==> src/rtl/tx_frame_sched.sv <==
// tx_frame_sched
// Pulls whole frames out of an RX byte FIFO and hands them to a MAC. Frame
// lengths arrive separately through a small length queue. Frames whose length
// is 0 or larger than MAX_LEN are drained from the FIFO and counted as dropped.
// Every sent or dropped frame is followed by an inter-frame gap of IFG_CYCLES.
//
// Ports
//   clk, rst_n          clock, asynchronous active-low reset
//   frm_len_in/_valid   push one frame length into the length queue
//   fifo_empty/_rd_data RX FIFO status and head byte (first-word fall-through)
//   fifo_rd             pop the RX FIFO head byte
//   pause_hold          blocks the start of new frames (drops still proceed)
//   tx_mac_*            byte stream to the MAC (valid/ready handshake, last)
//   lq_full/_overflow   length queue full, sticky lost-push flag
//   frames_sent         wrapping count of fully sent frames
//   frames_dropped      saturating count of dropped frames
//   busy                FSM is not idle
module tx_frame_sched #(
    parameter int LQ_DEPTH   = 4,
    parameter int IFG_CYCLES = 12,
    parameter int MAX_LEN    = 1514
) (
    input  logic        clk,
    input  logic        rst_n,
    input  logic [15:0] frm_len_in,
    input  logic        frm_len_valid,
    input  logic        fifo_empty,
    input  logic [7:0]  fifo_rd_data,
    output logic        fifo_rd,
    input  logic        pause_hold,
    input  logic        tx_mac_ready,
    output logic [7:0]  tx_mac_data,
    output logic        tx_mac_valid,
    output logic        tx_mac_last,
    output logic        lq_full,
    output logic        lq_overflow,
    output logic [15:0] frames_sent,
    output logic [7:0]  frames_dropped,
    output logic        busy
);

    localparam int AW = $clog2(LQ_DEPTH);
    localparam int GW = $clog2(IFG_CYCLES + 1);
    localparam logic [AW:0]   LQ_FULL_CNT = (AW + 1)'(LQ_DEPTH);
    localparam logic [15:0]   MAX_LEN_W   = 16'(MAX_LEN);
    localparam logic [GW-1:0] GAP_LOAD    = GW'(IFG_CYCLES - 1);

    typedef enum logic [1:0] {IDLE, SEND, DROP, GAP} state_t;

    state_t        state_q, state_d;
    logic [AW-1:0] wr_ptr_q, wr_ptr_d;
    logic [AW-1:0] rd_ptr_q, rd_ptr_d;
    logic [AW:0]   count_q, count_d;
    logic [15:0]   byte_cnt_q, byte_cnt_d;
    logic [GW-1:0] gap_cnt_q, gap_cnt_d;
    logic          ovf_q, ovf_d;
    logic [15:0]   sent_q, sent_d;
    logic [7:0]    drop_q, drop_d;

    logic [15:0]   lq_mem [LQ_DEPTH];
    logic [15:0]   head_len;
    logic          head_ok;
    logic          lq_empty;
    logic          lq_pop;
    logic          lq_push;
    logic [7:0]    drop_inc;

    assign lq_empty = (count_q == '0);
    assign lq_full  = (count_q == LQ_FULL_CNT);
    assign head_len = lq_mem[rd_ptr_q];
    assign head_ok  = (head_len != 16'd0) && (head_len <= MAX_LEN_W);
    assign drop_inc = (drop_q == 8'hFF) ? drop_q : drop_q + 8'd1;

    // A push is accepted while full only if the same cycle frees a slot.
    assign lq_push = frm_len_valid && (!lq_full || lq_pop);

    // Frame scheduler: next state and handshake outputs.
    always_comb begin
        state_d      = state_q;
        byte_cnt_d   = byte_cnt_q;
        gap_cnt_d    = gap_cnt_q;
        sent_d       = sent_q;
        drop_d       = drop_q;
        lq_pop       = 1'b0;
        fifo_rd      = 1'b0;
        tx_mac_valid = 1'b0;
        tx_mac_data  = 8'h00;
        tx_mac_last  = 1'b0;
        case (state_q)
            IDLE: begin
                if (!lq_empty) begin
                    // Bad lengths are drained even while paused so the FIFO
                    // never stays clogged by garbage.
                    if (!head_ok) begin
                        lq_pop     = 1'b1;
                        byte_cnt_d = head_len;
                        state_d    = DROP;
                    end else if (!pause_hold) begin
                        lq_pop     = 1'b1;
                        byte_cnt_d = head_len;
                        state_d    = SEND;
                    end
                end
            end
            SEND: begin
                // A FIFO underrun simply stalls; the frame is never aborted.
                tx_mac_valid = !fifo_empty;
                tx_mac_data  = fifo_rd_data;
                tx_mac_last  = tx_mac_valid && (byte_cnt_q == 16'd1);
                fifo_rd      = tx_mac_valid && tx_mac_ready;
                if (fifo_rd) begin
                    byte_cnt_d = byte_cnt_q - 16'd1;
                    if (byte_cnt_q == 16'd1) begin
                        state_d   = GAP;
                        gap_cnt_d = GAP_LOAD;
                        sent_d    = sent_q + 16'd1;
                    end
                end
            end
            DROP: begin
                if (byte_cnt_q == 16'd0) begin
                    state_d   = GAP;
                    gap_cnt_d = GAP_LOAD;
                    drop_d    = drop_inc;
                end else begin
                    fifo_rd = !fifo_empty;
                    if (fifo_rd) begin
                        byte_cnt_d = byte_cnt_q - 16'd1;
                        if (byte_cnt_q == 16'd1) begin
                            state_d   = GAP;
                            gap_cnt_d = GAP_LOAD;
                            drop_d    = drop_inc;
                        end
                    end
                end
            end
            GAP: begin
                if (gap_cnt_q == '0) begin
                    state_d = IDLE;
                end else begin
                    gap_cnt_d = gap_cnt_q - GW'(1);
                end
            end
            default: state_d = IDLE;
        endcase
    end

    // Length queue bookkeeping; pointers wrap naturally (power-of-two depth).
    always_comb begin
        wr_ptr_d = wr_ptr_q;
        rd_ptr_d = rd_ptr_q;
        count_d  = count_q;
        ovf_d    = ovf_q | (frm_len_valid && !lq_push);
        if (lq_push) begin
            wr_ptr_d = wr_ptr_q + AW'(1);
        end
        if (lq_pop) begin
            rd_ptr_d = rd_ptr_q + AW'(1);
        end
        if (lq_push && !lq_pop) begin
            count_d = count_q + (AW + 1)'(1);
        end else if (lq_pop && !lq_push) begin
            count_d = count_q - (AW + 1)'(1);
        end
    end

    always_ff @(posedge clk or negedge rst_n) begin
        if (!rst_n) begin
            state_q    <= IDLE;
            wr_ptr_q   <= '0;
            rd_ptr_q   <= '0;
            count_q    <= '0;
            byte_cnt_q <= '0;
            gap_cnt_q  <= '0;
            ovf_q      <= 1'b0;
            sent_q     <= '0;
            drop_q     <= '0;
        end else begin
            state_q    <= state_d;
            wr_ptr_q   <= wr_ptr_d;
            rd_ptr_q   <= rd_ptr_d;
            count_q    <= count_d;
            byte_cnt_q <= byte_cnt_d;
            gap_cnt_q  <= gap_cnt_d;
            ovf_q      <= ovf_d;
            sent_q     <= sent_d;
            drop_q     <= drop_d;
        end
    end

    // Entry storage needs no reset: occupancy gates every read.
    always_ff @(posedge clk) begin
        if (lq_push) begin
            lq_mem[wr_ptr_q] <= frm_len_in;
        end
    end

    assign lq_overflow    = ovf_q;
    assign frames_sent    = sent_q;
    assign frames_dropped = drop_q;
    assign busy           = (state_q != IDLE);

endmodule

==> config.mk <==
export PLATFORM = asap7
export DESIGN_NAME = tx_frame_sched
export DESIGN_NICKNAME = d
export VERILOG_FILES = /design/src/rtl/tx_frame_sched.sv
export SDC_FILE = /design/constraint.sdc
export NUM_CORES = 1
export LEC_CHECK = 0
export BUFFER_PORTS_ARGS = -buffer_cell BUFx4_ASAP7_75t_R
export CAP_MARGIN = 0
export CORE_MARGIN = 1
export CORE_UTILIZATION = 55
export CORNER = WC
export CTS_CLUSTER_DIAMETER = 5
export DETAILED_ROUTE_END_ITERATION = 8
export HOLD_SLACK_MARGIN = 12.0
export PLACE_DENSITY = 0.74
export SETUP_SLACK_MARGIN = 30.0
export SLEW_MARGIN = 20
export SYNTH_ARGS = -nofsm -noshare
export SYNTH_HDL_FRONTEND = slang
export SYNTH_SLANG_ARGS = --single-unit
==> constraint.sdc <==
# times in ps, capacitances in fF
create_clock -name clk -period 1445 [get_ports clk]
set_clock_uncertainty 15 [all_clocks]
set_input_delay 216.75 -clock clk [delete_from_list [all_inputs] [get_ports clk]]
set_output_delay 216.75 -clock clk [all_outputs]
set_load 1 [all_outputs]
==> asap7_excerpts/config.mk <==
# Excerpt of asap7/config.mk
# A value set with ?= is a default, which the design's own settings replace.
export DONT_USE_CELLS          = *x1p*_ASAP7* *xp*_ASAP7*
export DONT_USE_CELLS          += SDF* ICG*
export MIN_ROUTING_LAYER       ?= M2
export MIN_CLK_ROUTING_LAYER   ?= M4
export MAX_ROUTING_LAYER       ?= M7
==> asap7_excerpts/tech.lef <==
# Excerpt of asap7/lef/asap7_tech_1x_201209.lef
LAYER M1
  TYPE ROUTING ;
  DIRECTION VERTICAL ;
  PITCH 0.036 ;
  WIDTH 0.018 ;
END M1
LAYER M2
  TYPE ROUTING ;
  DIRECTION HORIZONTAL ;
  WIDTH 0.018 ;
  PITCH 0.045 0.036 ;
END M2
LAYER M3
  TYPE ROUTING ;
  DIRECTION VERTICAL ;
  PITCH 0.036 ;
  WIDTH 0.018 ;
END M3
LAYER M4
  TYPE ROUTING ;
  DIRECTION HORIZONTAL ;
  PITCH 0.048 ;
  WIDTH 0.024 ;
END M4
LAYER M5
  TYPE ROUTING ;
  DIRECTION VERTICAL ;
  PITCH 0.048 ;
  WIDTH 0.024 ;
END M5
LAYER M6
  TYPE ROUTING ;
  DIRECTION HORIZONTAL ;
  PITCH 0.064 ;
  WIDTH 0.032 ;
END M6
LAYER M7
  TYPE ROUTING ;
  DIRECTION VERTICAL ;
  PITCH 0.064 ;
  WIDTH 0.032 ;
  TYPE ROUTING ;
  DIRECTION VERTICAL ;
END M7
# Excerpt of asap7/lef/asap7sc7p5t_28_R_1x_220121a.lef
SITE asap7sc7p5t
  CLASS CORE ;
  SIZE 0.054 BY 0.270 ;
END asap7sc7p5t
==> asap7_excerpts/setRC.tcl <==
# Excerpt of asap7/setRC.tcl
# kohm/um and fF/um, for estimates until the routed wires are extracted.
set_layer_rc -layer M2 -resistance 4.62311E-02 -capacitance 1.84542E-01
set_layer_rc -layer M3 -resistance 3.63251E-02 -capacitance 1.53955E-01
set_layer_rc -layer M4 -resistance 2.03083E-02 -capacitance 1.89434E-01
set_layer_rc -layer M5 -resistance 1.93005E-02 -capacitance 1.71593E-01
set_layer_rc -layer M6 -resistance 1.18619E-02 -capacitance 1.76146E-01
set_layer_rc -layer M7 -resistance 1.25311E-02 -capacitance 1.47030E-01
set_wire_rc -signal -resistance 3.23151E-02 -capacitance 1.73323E-01
set_wire_rc -clock -resistance 5.13971E-02 -capacitance 1.44549E-01
==> asap7_excerpts/cells.lib <==
/* An excerpt, not the whole library; the values are those that the flow read. Cells: for some kinds
   of gate, the type with the most instances after synthesis (run 1). It also covers part of the
   worst setup path after layout (run 1). Delay tables are given for some arcs of that path, cut to
   the rows and columns near its slews and loads. The other tables are samples, cut to their first
   index points. All files have the units and conditions of the first. Everything else is left out.
   */
/* asap7/lib/NLDM/asap7sc7p5t_AO_RVT_SS_nldm_211120.lib.gz */
library (asap7sc7p5t_AO_RVT_SS_nldm_211120) {
  delay_model : table_lookup;
  capacitive_load_unit (1,ff);
  leakage_power_unit : "1pW";
  time_unit : "1ps";
  voltage_unit : "1V";
  nom_temperature : 100;
  nom_voltage : 0.63;
  operating_conditions (PVT_0P63V_100C) {
    process : 1;
    temperature : 100;
    voltage : 0.63;
  }
  lu_table_template (delay_template_7x7_x1) {
    variable_1 : input_net_transition;
    variable_2 : total_output_net_capacitance;
  }
  cell (AO211x2_ASAP7_75t_R) {
    area : 0.23328;
    pin (Y) {
      direction : output;
      function : "(A1 * A2) + (B) + (C)";
      timing () {
        related_pin : "A2";
        timing_sense : positive_unate;
        timing_type : combinational;
        cell_rise (delay_template_7x7_x1) {
          index_1 ("80, 160");
          index_2 ("23.04, 46.08");
          values ( \
            "130.134, 204.221", \
            "145.817, 219.954" \
          );
        }
      }
    }
    pin (A1) {
      direction : input;
      capacitance : 0.843544;
    }
    pin (A2) {
      direction : input;
      capacitance : 0.793978;
    }
    pin (B) {
      direction : input;
      capacitance : 0.768002;
    }
    pin (C) {
      direction : input;
      capacitance : 0.807729;
    }
  }
  cell (AO21x1_ASAP7_75t_R) {
    area : 0.08748;
    pin (Y) {
      direction : output;
      function : "(A1 * A2) + (B)";
      timing () {
        related_pin : "A2";
        timing_sense : positive_unate;
        timing_type : combinational;
        cell_fall (delay_template_7x7_x1) {
          index_1 ("20, 40, 80");
          index_2 ("0.72, 1.44");
          values ( \
            "32.7014, 37.2763", \
            "38.4522, 42.9665", \
            "46.2973, 51.1757" \
          );
        }
      }
    }
    pin (A1) {
      direction : input;
      capacitance : 0.514506;
    }
    pin (A2) {
      direction : input;
      capacitance : 0.528252;
    }
    pin (B) {
      direction : input;
      capacitance : 0.529141;
    }
  }
  cell (AOI211x1_ASAP7_75t_R) {
    area : 0.17496;
    pin (Y) {
      direction : output;
      function : "(!A1 * !B * !C) + (!A2 * !B * !C)";
      timing () {
        related_pin : "A1";
        timing_sense : negative_unate;
        timing_type : combinational;
        cell_rise (delay_template_7x7_x1) {
          index_1 ("40, 80, 160");
          index_2 ("5.76, 11.52");
          values ( \
            "75.0106, 129.501", \
            "82.3309, 136.635", \
            "95.2323, 151.119" \
          );
        }
      }
    }
    pin (A1) {
      direction : input;
      capacitance : 0.760731;
    }
    pin (A2) {
      direction : input;
      capacitance : 0.842862;
    }
    pin (B) {
      direction : input;
      capacitance : 0.820116;
    }
    pin (C) {
      direction : input;
      capacitance : 0.904409;
    }
  }
}
/* asap7/lib/NLDM/asap7sc7p5t_INVBUF_RVT_SS_nldm_220122.lib.gz */
library (asap7sc7p5t_INVBUF_RVT_SS_nldm_211120) {
  lu_table_template (delay_template_7x7_x1) {
    variable_1 : input_net_transition;
    variable_2 : total_output_net_capacitance;
  }
  cell (INVx1_ASAP7_75t_R) {
    area : 0.04374;
    leakage_power () {
      value : 707.158;
    }
    pin (Y) {
      direction : output;
      function : "!A";
      timing () {
        related_pin : "A";
        timing_sense : negative_unate;
        timing_type : combinational;
        cell_fall (delay_template_7x7_x1) {
          index_1 ("80, 160, 320");
          index_2 ("2.88, 5.76, 11.52");
          values ( \
            "44.0278, 61.344, 89.3587", \
            "60.0924, 84.6722, 119.795", \
            "82.2933, 116.631, 166.354" \
          );
        }
      }
    }
    pin (A) {
      direction : input;
      capacitance : 0.578766;
    }
  }
}
/* asap7/lib/NLDM/asap7sc7p5t_OA_RVT_SS_nldm_211120.lib.gz */
library (asap7sc7p5t_OA_RVT_SS_nldm_211120) {
  lu_table_template (delay_template_7x7_x1) {
    variable_1 : input_net_transition;
    variable_2 : total_output_net_capacitance;
  }
  power_lut_template (power_template_7x7_x1) {
    variable_1 : input_transition_time;
    variable_2 : total_output_net_capacitance;
  }
  cell (OA21x2_ASAP7_75t_R) {
    area : 0.10206;
    leakage_power () {
      value : 2495.68;
    }
    pin (Y) {
      direction : output;
      function : "(A1 * B) + (A2 * B)";
      timing () {
        related_pin : "A2";
        timing_sense : positive_unate;
        timing_type : combinational;
        cell_rise (delay_template_7x7_x1) {
          index_1 ("160, 320");
          index_2 ("1.44, 2.88, 5.76");
          values ( \
            "64.0367, 69.9439, 80.5234", \
            "82.2653, 89.0499, 99.8085" \
          );
        }
      }
      internal_power () {
        related_pin : "B";
        when : "(!A1 * A2)";
        rise_power (power_template_7x7_x1) {
          index_1 ("5, 10, 20");
          index_2 ("1.44, 2.88");
          values ( \
            "0.137654, 0.143701", \
            "0.135728, 0.141562", \
            "0.132475, 0.137758" \
          );
        }
      }
    }
    pin (A1) {
      direction : input;
      capacitance : 0.513005;
    }
    pin (A2) {
      direction : input;
      capacitance : 0.542924;
    }
    pin (B) {
      direction : input;
      capacitance : 0.531608;
    }
  }
}
/* asap7/lib/NLDM/asap7sc7p5t_SEQ_RVT_SS_nldm_220123.lib */
library (asap7sc7p5t_SEQ_RVT_SS_nldm_220123) {
  lu_table_template (delay_template_7x7) {
    variable_1 : input_net_transition;
    variable_2 : total_output_net_capacitance;
  }
  cell (DFFASRHQNx1_ASAP7_75t_R) {
    area : 0.37908;
    pin (QN) {
      direction : output;
      function : "IQN";
      timing () {
        related_pin : "CLK";
        timing_sense : non_unate;
        timing_type : rising_edge;
        cell_rise (delay_template_7x7) {
          index_1 ("20, 40, 80");
          index_2 ("5.76, 11.52, 23.04");
          values ( \
            "124.919, 163.711, 237.961", \
            "131.846, 170.7, 245.036", \
            "142.748, 181.592, 255.913" \
          );
        }
      }
    }
    pin (CLK) {
      direction : input;
      capacitance : 0.433982;
    }
    pin (D) {
      direction : input;
      capacitance : 0.527811;
    }
    pin (RESETN) {
      direction : input;
      capacitance : 0.704025;
    }
    pin (SETN) {
      direction : input;
      capacitance : 1.02641;
    }
    ff (IQN,IQNN) {
      clear : "!SETN";
      clocked_on : "CLK";
      next_state : "!D";
      preset : "!RESETN";
    }
  }
}
/* asap7/lib/NLDM/asap7sc7p5t_SIMPLE_RVT_SS_nldm_211120.lib.gz */
library (asap7sc7p5t_SIMPLE_RVT_SS_nldm_211120) {
  lu_table_template (delay_template_7x7_x1) {
    variable_1 : input_net_transition;
    variable_2 : total_output_net_capacitance;
  }
  power_lut_template (power_template_7x7_x1) {
    variable_1 : input_transition_time;
    variable_2 : total_output_net_capacitance;
  }
  cell (NAND2x1_ASAP7_75t_R) {
    area : 0.08748;
    leakage_power () {
      value : 1019.9;
    }
    pin (Y) {
      direction : output;
      function : "(!A) + (!B)";
      internal_power () {
        related_pin : "B";
        rise_power (power_template_7x7_x1) {
          index_1 ("5, 10, 20");
          index_2 ("0.72, 1.44, 2.88");
          values ( \
            "0.154834, 0.159677, 0.1632", \
            "0.148475, 0.154539, 0.158739", \
            "0.143537, 0.146808, 0.152931" \
          );
        }
      }
    }
    pin (A) {
      direction : input;
      capacitance : 0.924899;
    }
    pin (B) {
      direction : input;
      capacitance : 0.924444;
    }
  }
  cell (OR4x1_ASAP7_75t_R) {
    area : 0.10206;
    pin (Y) {
      direction : output;
      function : "(A) + (B) + (C) + (D)";
      timing () {
        related_pin : "C";
        timing_sense : positive_unate;
        timing_type : combinational;
        cell_fall (delay_template_7x7_x1) {
          index_1 ("20, 40, 80");
          index_2 ("0.72, 1.44");
          values ( \
            "58.7006, 65.0076", \
            "62.1578, 68.4598", \
            "68.5641, 74.97" \
          );
        }
      }
    }
    pin (A) {
      direction : input;
      capacitance : 0.553988;
    }
    pin (B) {
      direction : input;
      capacitance : 0.50988;
    }
    pin (C) {
      direction : input;
      capacitance : 0.505853;
    }
    pin (D) {
      direction : input;
      capacitance : 0.524946;
    }
  }
}
== Yosys cells after proc, flatten, opt, wreduce, memory -nomap -nowiden ==
Memories as Yosys holds them, arrays and structs flattened.
Cells that the tools add are included.
Storage, ports and cells
  output and inout bits: 38
  memories kept: 1
  RAM bits: 64
  logic and storage cells: 101
  input bits: 30
  register bits: 54
Operators by class
  magnitude comparators: 1
  bitwise gates (word level): 1
  equality and inequality tests: 15
  reduce and logical (&&, ||, !) cells: 27
  mux-type cells: 39
  add/subtract/negate cells: 8
Memories
  lq_mem: words 4, bits a word 16, read ports 1, clocked after Yosys merged registers in 0, write ports 1, RTL line 60  | logic [15:0] lq_mem [LQ_DEPTH];
Operators by type and width (number)
  2-to-1 mux 16 bit: 6
  case mux 16 bit (3 select lines): 1
  2-to-1 mux 8 bit: 5
  2-to-1 mux 4 bit: 5
  adder 16 x 1 -> 16 bit, second input constant: 1
  equality test 16 x 1 -> 1 bit, second input constant: 1
  less-or-equal comparator 16 x 11 -> 1 bit, second input constant: 1
  logical NOT 16 bit: 1
  2-to-1 mux 2 bit: 8
  nonzero test 16 bit: 1
  subtractor 16 x 1 -> 16 bit, second input constant: 1
  inequality test 2 bit, second input constant: 6
  case mux 4 bit (3 select lines): 1
  2-to-1 mux 1 bit: 9
  adder 8 x 1 -> 8 bit, second input constant: 1
  equality test 8 bit, second input constant: 1
  case mux 2 bit (4 select lines): 1
  logical AND 1 bit: 7
  2-to-1 mux 3 bit: 2
  inequality test 3 bit, second input constant: 2
  AND reduction 3 bit: 2
  AND reduction 6 bit: 1
  nonzero test 2 bit: 3
  nonzero test 3 bit: 2
  17 further kinds: 22

== Depth between registers and ports, before layout ==
Gate-level depths: netlist (run 1).
An unclocked memory read counts as a cell.
  depth after elaboration: 12
  gate-level depth with buffers: 13
  depth with buffers taken out: 9

== Worst setup path before layout (run 1) ==
No wires, ideal clock.
  kind: in2reg
  start: in fifo_empty
  end: reg sent_q[15], in the netlist frames_sent[15]
  slack: 685.9 ps
  stages on the path: 10
  buffers on the path: 1
  required time: 1391.2 ps
  library setup time: 38.8 ps
  arrival time: 705.3 ps
  cell sequence: INVx1 -> AND3x1 -> BUFx3 -> NAND2x1 -> OR5x2 -> OR3x1 -> OR3x1 -> OR5x2 -> NOR2x1 -> XNOR2x1
Between the ends
  longest elaborated chain between the ends: 3
RTL lines
  from (decl): RTL line 27  | input logic fifo_empty,
  logical NOT 1 bit: RTL line 107  | tx_mac_valid = !fifo_empty;
  logical AND 1 bit: RTL line 110  | fifo_rd = tx_mac_valid && tx_mac_ready;
  AND reduction 3 bit (no source line)
  to (signal assigned): RTL line 186  | sent_q <= sent_d;
  to (decl): RTL line 57  | logic [15:0] sent_q, sent_d;
No other way between the ends.
A chain may end at the register's enable or synchronous reset.

== Worst setup path in the final report (run 1) ==
  start: reg rd_ptr_q[0]
  end: mem lq_mem[3][3]
Between the ends
  longest elaborated chain between the ends: 10
  elaborated cells between the ends (all ways): 11
  those cells by class: order compare: 1; mux: 5; reduce/logical: 4; memory: 1
RTL lines
  from (decl): RTL line 52  | logic [AW-1:0] rd_ptr_q, rd_ptr_d;
  from (signal assigned): RTL line 181  | rd_ptr_q <= rd_ptr_d;
  memory (4 x 16 bit) (*)
  less-or-equal comparator 16 x 11 -> 1 bit / nonzero test 16 bit (equally long branches): RTL line 71  | assign head_ok = (head_len != 16'd0) && (head_len <= MAX_LEN_W);
  logical AND 1 bit (*): RTL line 71
  2-to-1 mux 1 bit (*): RTL line 94  | if (!head_ok) begin
  2-to-1 mux 1 bit (*): RTL line 91  | if (!lq_empty) begin
  2-to-1 mux 1 bit (*): RTL line 89  | case (state_q)
  logical OR 1 bit (*): RTL line 75  | assign lq_push = frm_len_valid && (!lq_full || lq_pop);
  logical AND 1 bit (*): RTL line 75
  2-to-1 mux 1 bit (*): RTL line 193  | if (lq_push) begin
  2-to-1 mux 1 bit (implied by the code) (*): RTL line 194  | lq_mem[wr_ptr_q] <= frm_len_in;
  to (decl): RTL line 60
Mark *: on every way between the ends. The rest lies on a longest branch, timed or not.

== Cells and area after synthesis (run 1), for the excerpt's cell types ==
Instances and area
  NAND2x1: number 106, total area 9.273 um2
  OA21x2: number 84, total area 8.573 um2
  INVx1: number 69, total area 3.018 um2
  DFFASRHQNx1: number 54, total area 20.470 um2
  AO21x1: number 36, total area 3.149 um2
  AO211x2: number 9, total area 2.100 um2
  OR4x1: number 6, total area 0.612 um2
  AOI211x1: number 2, total area 0.350 um2
  other types (30): number 315, total area 45.271 um2
  total: number 681, total area 92.816 um2

== Cell delays on the worst setup path of the routed design (run 1) ==
Loads are pin plus wire capacitance. Wire resistance can move a delay away from a plain table lookup.
Launch
  kind: reg2reg
  launch clock arrival: 122.6 ps
Arcs
  DFFASRHQNx1: arc CLK -> QN, edge in and out rise -> rise, wire delay to the input 0.0 ps, input slew 21.9 ps, fanout 18, load capacitance 11.89 fF, cell delay 166.1 ps, arrival at the output 288.7 ps
  INVx1: arc A -> Y, edge in and out rise -> fall, wire delay to the input 1.4 ps, input slew 190.8 ps, fanout 17, load capacitance 11.07 fF, cell delay 124.8 ps, arrival at the output 414.9 ps
  OA211x2: arc C -> Y, edge in and out fall -> fall, wire delay to the input 0.5 ps, input slew 153.8 ps, fanout 3, load capacitance 1.86 fF, cell delay 109.0 ps, arrival at the output 524.5 ps
  OR4x1: arc C -> Y, edge in and out fall -> fall, wire delay to the input 0.1 ps, input slew 30.2 ps, fanout 1, load capacitance 0.69 fF, cell delay 60.2 ps, arrival at the output 584.8 ps
  AO21x1: arc A2 -> Y, edge in and out fall -> fall, wire delay to the input 0.1 ps, input slew 21.6 ps, fanout 1, load capacitance 0.57 fF, cell delay 32.2 ps, arrival at the output 617.1 ps
  AO221x1: arc B2 -> Y, edge in and out fall -> fall, wire delay to the input 0.0 ps, input slew 14.3 ps, fanout 3, load capacitance 2.76 fF, cell delay 57.8 ps, arrival at the output 674.9 ps
  AOI211x1: arc A1 -> Y, edge in and out fall -> rise, wire delay to the input 0.5 ps, input slew 40.2 ps, fanout 8, load capacitance 6.48 fF, cell delay 81.6 ps, arrival at the output 757.1 ps
  AO211x2: arc A2 -> Y, edge in and out rise -> rise, wire delay to the input 0.3 ps, input slew 153.1 ps, fanout 33, load capacitance 30.31 fF, cell delay 162.9 ps, arrival at the output 920.3 ps
  OA21x2: arc A2 -> Y, edge in and out rise -> rise, wire delay to the input 10.8 ps, input slew 240.4 ps, fanout 1, load capacitance 0.72 fF, cell delay 70.0 ps, arrival at the output 1001.1 ps
End of the path
  arrival time: 1001.2 ps
  required time: 1528.5 ps
  slack: 527.4 ps

==> results of run 1 <==
path summary, 6_finish.rpt:
kind,end,slack (ps),cells past startpoint
hold / removal,gap_cnt_q[3],68,1
setup / recovery,lq_mem[3][3],527,8
min in group asynchronous,frames_sent[8],121,1
hold reg to reg,gap_cnt_q[3],68,1
max in group asynchronous,lq_overflow,1237,1
setup reg to reg,lq_mem[3][3],527,8
per-layer routing:
layer  vias to the layer above  GRT usage, %  wire (µm)  share of wire (%)
M1                        2479             -          -                  -
M4                          50          3.41        130                7.8
M6                           0             0          0                  0
M5                           0          2.60         40                2.4
M7                           -             0          0                  0
M3                         326          18.6        831                 50
M2                        3496          21.0        657                 40
worst max-delay path: stages, from the launching register on:
cell	delay (ps)
DFFASRHQNx1	166
INVx1	125
OA211x2	109
OR4x1	60
AO21x1	32
AO221x1	58
AOI211x1	82
AO211x2	163
OA21x2	70
state kept, by name, summed over array words and instances (netlist names):
register / count
byte_cnt_q: 16
gap_cnt_q: 4
rd_ptr_q: 2
lq_overflow: 1
lq_mem: 64
count_q: 3
frames_sent: 16
frames_dropped: 8
wr_ptr_q: 2
state_q: 2
metrics by stage:
| step | std cells | hold slack [ps] | util [%] | power (µW) |
|---|---|---|---|---|
| 5_1_grt | 896 | 71.3 | 66.4 | 407 |
| 6_report | 896 | 68.2 | 66.4 | 394 |
| 4_1_cts | 894 | 68.8 | 66.1 | 392 |
| 3_5_place_dp | 862 | 69.0 | 62.1 | 289 |
| 2_1_floorplan | 734 | 63.4 | - | 273 |
| 3_3_place_gp | 862 | 67.1 | 62.1 | 287 |
cells by family (layout without fill, tap and decap cells):
family	after synthesis	count (layout)	share of synthesized area, %
and+or+nand+nor	227	227	22.1
other	1	54	0.0471
xor gates and xnor gates	22	22	3.82
AOI/OAI and AO/OA	207	207	25.5
DFF	118	118	42.2
buffers and inverters	106	174	6.31
cell usage in the layout (no fill, tap or decap), drive strengths merged, types with 6 or more instances in the layout:
| master | count |
|---|---|
| OAI22 | 9 |
| NAND2 | 106 |
| AND2 | 25 |
| OAI21 | 13 |
| TIEHI | 54 |
| NOR2 | 18 |
| OR3 | 12 |
| OR2 | 18 |
| AND4 | 13 |
| OR4 | 6 |
| BUF | 98 |
| INV | 76 |
| OA21 | 84 |
| AO21 | 36 |
| XNOR2 | 20 |
| DFFHQN | 64 |
| DFFASRHQN | 54 |
| OA211 | 29 |
| AND3 | 20 |
| AO211 | 9 |
| AOI21 | 12 |
layout make-up:
cell class	count	area [µm²]	share of cell area (%)
Clock buffer	27	6.04	5.53
Clock inverter	5	0.437	0.401
Inverter	71	3.15	2.89
Multi-Input combinational cell	456	47.8	43.8
Sequential cell	118	39.1	35.8
Tap cell	94	2.74	2.51
Tie cell	54	2.36	2.16
Timing Repair Buffer	71	7.52	6.89
power groups by stage:
stage          logic (µW)  registers (µW)  clock network [µW]
2_1_floorplan         130             143                   0
3_3_place_gp          140             147                   0
3_5_place_dp          142             147                   0
4_1_cts               142             146                 104
5_1_grt               153             148                 107
6_report              145             146                 103
==> flow_summary.yaml, run 1 <==
run_status:
  outcome: "finished, final reports clean"
power:
  worst_ir_drop_vdd_v: 0.00122
  comb_power_share_pct: 36.8
  leakage_dissipation_uw: 1.28
  cellPowerDensity_nw_per_um2: 3610
  swShare_pct: 31.6
  share_clk_of_total_power_pct: 26.1
  power.net_switching_uw: 124
  sequential_cell_fraction_of_total_power_pct: 37.0
  internal-power_uw: 268
timing:
  maxSlewHeadroom_pct: 24.9
  layout_setup_ws_ps: 527
  achievable-frequency_mhz: 1090
  rsz0062_at_grt: "false"
  slew_viol_final: 0
  setup_viol: 0
  setup-tns-final_ps: 0
  worst_slew_pin_slew_ps: 240
  finalCritPeriodShare_pct: 63.5
  period_minus_slack_ps: 918
  final-hold-violation-count: 0
floorplanning:
  core_area_um2: 164
  start_util_pct: 56.4
  die_height_um: 15.0
  die_width_um: 15.0
  floorplan.rows: 47
  dieArea_um2: 225
  num_io_pins: 68
clock_network:
  ctsHtreeMaxLevel: 4
  cts-resized-gates: 0
  worst_skew_pair.late_latency_ps: 123
  cts-buffers-inserted: 17
  clock_tree_from_tritoncts: "built"
  cts.sink_count: 118
  post-cts-setup-buffers: 0
  cts.hold.buffers_added: 0
  clk_root_buffer_cell: "BUFx4"
  clock_tree.buffer_depth: 2
  clkSlewWorstSetupHoldPaths_ps: 22
global_routing:
  groute.usage.overall_pct: 9.33
  maximum_number_of_pins_on_one_net_before_global_route_repair: 60
  grt_pass1_vias: 5875
  grt-ovfl-total: 0
  grt_first_pass_wirelength_mm: 2.77
yosys:
  yosysMostFrequentCell: "NAND2x1"
  ys_dominant_reg_cell: "DFFHQNx1"
  syn_avg_cell_area_um2: 0.136
  synth.distinct_cells: 38
  yosysSeqAreaShare_pct: 42.2
  netlist_instances: 681
  post_synth_instance_area_um2: 92.8
  yosysWarningCount: 1
  asr_flop_ratio_synth_pct: 45.8
  synthDominantCellAreaShare_pct: 22.1
  synth.ff_latch_count: 118
  synth.cells.most_frequent: "NAND2x1 (106), OA21x2 (84), INVx1 (69), DFFHQNx1 (64), DFFASRHQNx1 (54)"
  ys_top_cells_by_area: "DFFASRHQNx1 (22%), DFFHQNx1 (20%), NAND2x1 (10%)"
  synth_top_cell_by_area: "DFFASRHQNx1"
place:
  place_congestion: 0.563
  placed_cell_areas_um2: 102
  dpl_worst_slack_ps: 540
  place.detailed.hpwl_mm: 1.16
  io_buffers: 67
cells_and_area:
  layout-drive-gt1-share_pct: 37.0
  antennaDiodeCount: 0
  final.fill_count: 818
  fin_nets: 819
  layout.cell_area.non_filler_um2: 109
  syn_to_final_growth_pct: 17.6
hold_path:
  hold_path.class: "reg -> reg"
  hold_sp: "gap_cnt_q[3]"
detailed_routing:
  dr.first_iter.drc_count: 129
  drt_first_pass_iters: 4
  detail_route.drc_violations: 0
  post_drt_wl_per_cell_um: 1.85
  ant_nets: 0
  vias: 6351
  avgViaCountPerCell: 7.09
  route.final.wire_length_mm: 1.66
setup_path:
  worst-endpoint-required_ps: 1529
  critical_path_arrival_ps: 1001
  worst_setup_path_end_kind: "flop"
  crit_path_start_kind: "flop"
  setup.worst_path.start: "rd_ptr_q[0]"
  type_of_the_setup_path_with_the_least_slack: "reg -> reg"
  worst_r2r_startpoint: "rd_ptr_q[0]"
  path_max_fanout: 33
run:
  maximum_capacitance_violations: 0
(Power assumes the default switching activity.)
==> run 2: changes to the inputs <==
- clock period: 1445 -> 930 ps (I/O delays scaled with it)
==> run 2 against run 1 <==
  * Final area rose by 0.88%
  * Fmax up 15%
  * Total power rose by 59%
  * First-iteration DRC count grew 22%
  * Sequential power grew 55%
  * Sequential share of layout area decreased by 0.31 points
  * Via count decreased by 0.13%
  * Count of clock-buffer cells in the layout unchanged
  * Setup slack worse by 400 ps
  * Die area unchanged
  * Global-route usage is 0.084 points higher
  * Critical path type unchanged
  * Highest routed layer unchanged
==> flow_summary.yaml, run 2 (synthesized netlist as in run 1, its figures left out) <==
clock_network:
  clkSlewWorstSetupHoldPaths_ps: 22
  ctsHtreeMaxLevel: 4
  cts.sink_count: 118
  post-cts-setup-buffers: 0
  clk_root_buffer_cell: "BUFx4"
  cts-resized-gates: 0
  clock_tree.buffer_depth: 2
  cts.hold.buffers_added: 0
  worst_skew_pair.late_latency_ps: 128
  cts-buffers-inserted: 17
  clock_tree_from_tritoncts: "built"
timing:
  maxSlewHeadroom_pct: 23.8
  rsz0062_at_grt: "false"
  finalCritPeriodShare_pct: 86.0
  layout_setup_ws_ps: 130
  slew_viol_final: 0
  final-hold-violation-count: 0
  period_minus_slack_ps: 800
  achievable-frequency_mhz: 1250
  setup_viol: 0
  worst_slew_pin_slew_ps: 244
  setup-tns-final_ps: 0
cells_and_area:
  ff_latch_area_um2: 39.1
  layout-drive-gt1-share_pct: 37.2
  layout.cell_area.non_filler_um2: 110
  antennaDiodeCount: 0
  layout.cells.most_common_list: "NAND2x1 (106), OA21x2 (84), INVx1 (69)"
  largest_register: "lq_mem"
  fin_nets: 821
  finish.cell_count_without_fillers: 898
  largest_reg_flops: 64
  layout_commonest_cell: "NAND2x1"
  syn_to_final_growth_pct: 18.6
  final.fill_count: 846
  multi_input_area_um2: 47.8
setup_path:
  worst-endpoint-required_ps: 1013
  critical_path_arrival_ps: 883
  crit_path_start_kind: "flop"
  worst_setup_path_end_kind: "flop"
  worstRegToRegCells: 9
  worst_r2r_startpoint: "rd_ptr_q[1]"
  rr_endpoint: "lq_mem[3][4]"
  type_of_the_setup_path_with_the_least_slack: "reg -> reg"
  regToRegSetupSlack_ps: 130
  path_max_fanout: 33
place:
  place.detailed.hpwl_mm: 1.17
  placed_cell_areas_um2: 102
  place_congestion: 0.564
  placed_cells: 866
  io_buffers: 67
  dpl_worst_slack_ps: 146
run_status:
  outcome: "finished, final reports clean"
hold_path:
  hold_path.class: "in -> async"
global_routing:
  grt_first_pass_wirelength_mm: 2.78
  grt_pass1_vias: 5866
  grt-ovfl-total: 0
  groute.usage.overall_pct: 9.41
  maximum_number_of_pins_on_one_net_before_global_route_repair: 55
floorplanning:
  num_io_pins: 68
  die_height_um: 15.0
  dieArea_um2: 225
  die_width_um: 15.0
  floorplan.rows: 47
  start_util_pct: 56.4
  core_area_um2: 164
detailed_routing:
  route.final.wire_length_mm: 1.68
  post_drt_wl_per_cell_um: 1.87
  ant_nets: 0
  avgViaCountPerCell: 7.06
  vias: 6343
  drt_first_pass_iters: 3
  dr.first_iter.drc_count: 157
  detail_route.drc_violations: 0
power:
  cellPowerDensity_nw_per_um2: 5690
  leakage_dissipation_uw: 1.30
  worst_ir_drop_vdd_v: 0.00193
run:
  maximum_capacitance_violations: 0
==> run 2: through the flow <==
stage	utilization (%)	total power [µW]	hold WS, ps
finish	67.0	627	40.6
global route	67.0	647	37.3
CTS	67.0	628	43.5
detailed placement	62.3	450	66.5
global placement	62.3	446	66.9
floorplan	-	424	63.4
==> run 2: final cells by class <==
type | count | area share [%]
well taps | 94 | 2.49
repair buffers | 73 | 6.63
tie cells | 54 | 2.14
clock inverters | 5 | 0.847
flip-flops and latches | 118 | 35.5
inverters | 71 | 2.86
clock buffers | 27 | 6.10
multi-input cells | 456 | 43.4
==> run 2: critical path, cell delays in order (launching register included) <==
cell,delay (ps)
DFFASRHQNx1,130
BUFx3,67
NAND2x1,17
OA211x2,62
OR4x1,60
AO21x1,32
AO221x1,58
AOI211x1,80
AO211x2,163
OA21x2,70
==> run 2: how the worst max path moves through the flow <==
stage          slack [ps]           from               to  depth (start not counted)
4_1_cts               141    rd_ptr_q[1]     lq_mem[3][0]                          9
2_1_floorplan         226  byte_cnt_q[5]  frames_sent[15]                          9
6_report              130    rd_ptr_q[1]     lq_mem[3][4]                          9
3_5_place_dp          146    rd_ptr_q[1]     lq_mem[3][8]                          9
5_1_grt               112    rd_ptr_q[1]     lq_mem[3][8]                          9
3_3_place_gp          152    rd_ptr_q[1]     lq_mem[3][5]                          9
==> run 2: routing by layer <==
metal | global-route usage [%] | vias to the layer above | wire (µm)
M7 | 0 | - | 0
M6 | 0 | 0 | 0
M5 | 2.49 | 0 | 38
M4 | 2.95 | 39 | 126
M3 | 19.2 | 299 | 847
M2 | 21.2 | 3523 | 670
M1 | - | 2482 | -
==> run 2: power by group <==
part,switching (µW),total (µW),internal [µW]
combinational,103,223,119
clock,53.5,178,125
sequential,40.1,226,185
==> run 3: changes to the inputs <==
- CORE_UTILIZATION: 55 -> 30
- PLACE_DENSITY: 0.74 -> 0.45
==> run 3 against run 2 <==
  * Flip-flop and latch count did not move
  * Fmax shrank 3.6%
  * Largest cell class unchanged
  * Hold slack got worse by 6.5 ps
  * Core utilization is 30 points lower
  * Clock power down 6%
  * Non-clock buffer count up 6
  * Critical path depth unchanged
  * Highest routed layer unchanged
  * Global-route usage down 3.3 points
  * Critical path type unchanged
  * Total power down 1.2%
==> flow_summary.yaml, run 3 (synthesized netlist as in run 1, its figures left out) <==
cells_and_area:
  largest_register: "lq_mem"
  syn_to_final_growth_pct: 19.5
  fin_nets: 827
  layout-drive-gt1-share_pct: 37.7
  ff_latch_area_um2: 39.1
  largest_reg_flops: 64
  layout_commonest_cell: "NAND2x1"
  antennaDiodeCount: 0
  layout.cell_area.non_filler_um2: 111
  finish.cell_count_without_fillers: 938
  final.fill_count: 1416
  layout.cells.most_common_list: "NAND2x1 (106), OA21x2 (84), INVx1 (69)"
  multi_input_area_um2: 47.8
detailed_routing:
  avgViaCountPerCell: 6.73
  length_of_routed_m4_wiring_um: 115
  post_drt_wl_per_cell_um: 2.01
  ant_nets: 0
  dr.first_iter.drc_count: 112
  drt_first_pass_iters: 4
  wl_m2_um: 845
  vias: 6316
  m3_wirelength_um: 887
  route.final.wire_length_mm: 1.88
  detail_route.drc_violations: 0
  highest-signal-layer: "M5"
setup_path:
  setup.worst_path.start: "rd_ptr_q[1]"
  worst_setup_path_end_kind: "flop"
  type_of_the_setup_path_with_the_least_slack: "reg -> reg"
  cp_slowest_cell: "DFFASRHQNx1"
  critical_path_buf_inv_count: 1
  crit_path_start_kind: "flop"
  critical_path_arrival_ps: 914
  critPathTopFamily: "compound AO/OA/AOI/OAI gates"
  worst-endpoint-required_ps: 1015
  path_max_fanout: 32
  timing.critical_path.slowest_cell_delay_ps: 156
  cells_along_the_critical_path: "BUFx3 -> NAND2x1 -> OA211x2 -> OR4x1 -> AO21x1 -> AO221x1 -> AOI211x1 -> AO211x2 -> OA21x2"
  worst_r2r_startpoint: "rd_ptr_q[1]"
clock_network:
  worst_skew_pair.late_latency_ps: 125
  clock_tree.buffer_depth: 2
  cts.sink_count: 118
  clk_root_buffer_cell: "BUFx4"
  clkSlewWorstSetupHoldPaths_ps: 22
  cts-resized-gates: 0
  cts-buffers-inserted: 17
  ctsHtreeMaxLevel: 4
  cts.hold.buffers_added: 0
  clock_tree_from_tritoncts: "built"
  post-cts-setup-buffers: 0
floorplanning:
  die_height_um: 19.6
  dieArea_um2: 384
  start_util_pct: 30.6
  num_io_pins: 68
  floorplan.rows: 64
  die_width_um: 19.6
  core_area_um2: 303
global_routing:
  grt-ovfl-total: 0
  grt_first_pass_wirelength_mm: 3.02
  groute.usage.overall_pct: 6.13
  grt_pass1_vias: 5856
  maximum_number_of_pins_on_one_net_before_global_route_repair: 55
run_status:
  outcome: "finished, final reports clean"
power:
  worst_ir_drop_vdd_v: 0.00133
  total_power_uw: 619
  leakage_dissipation_uw: 1.30
  cellPowerDensity_nw_per_um2: 5580
place:
  io_buffers: 67
  placed_cells: 904
  placed_cell_areas_um2: 104
  place.detailed.hpwl_mm: 1.36
  place_congestion: 0.534
timing:
  slew_viol_final: 0
  setup-tns-final_ps: 0
  rsz0062_at_grt: "false"
  period_minus_slack_ps: 829
  worst_slew_pin_slew_ps: 232
  achievable-frequency_mhz: 1210
  finalCritPeriodShare_pct: 89.2
  setup_viol: 0
  maxSlewHeadroom_pct: 27.4
  final-hold-violation-count: 0
hold_path:
  hold_path.class: "in -> async"
run:
  maximum_capacitance_violations: 0
run 3: changes by cell type in the layout (fill, tap and decap cells not counted), sizes merged:
cell,previous run,this run
BUF,100,104
CKINVDC,2,0
INV,74,78
run 3: path summary, 6_finish.rpt:
check	end	slack, ps	cells past startpoint
max	lq_mem[1][4]	101	9
min	frames_sent[15]	34	1
max reg2reg	lq_mem[1][4]	101	9
min reg2reg	gap_cnt_q[3]	67	1
max in group asynchronous	rd_ptr_q[0]	788	1
min in group clk	lq_mem[2][10]	51	2
run 3: report_power, final:
part           total [µW]  internal, µW  switching [µW]
logic                 225           122             103
registers             226           185            41.0
clock network         168           112            55.7
run 3: worst reg2reg max path: stages (launching register included):
cell	delay [ps]
DFFASRHQNx1	156
BUFx3	84
NAND2x1	21
OA211x2	61
OR4x1	60
AO21x1	33
AO221x1	58
AOI211x1	78
AO211x2	152
OA21x2	88
run 3: per-layer routing:
layer	global-route usage (%)	vias to the layer above
M1	-	2494
M2	14.7	3552
M3	11.8	234
M4	2.04	36
M5	1.44	0
M6	0	0
M7	0	-
run 3: cell type report:
type,instances,share of cell area (%)
multi-input cells,456,43.1
flip-flops and latches,118,35.3
repair buffers,79,7.28
clock buffers,25,5.40
well taps,128,3.36
inverters,71,2.84
tie cells,54,2.13
clock inverters,7,0.657
run 3: metrics by stage:
stage               utilization [%]  setup WS [ps]  hold slack (ps)
finish                         36.6            101             34.1
global route                   36.6           60.5             39.8
CTS                            36.5           92.8             45.3
detailed placement             34.2           96.1             68.3
global placement               34.2            105             67.6
floorplan                         -            226             63.4
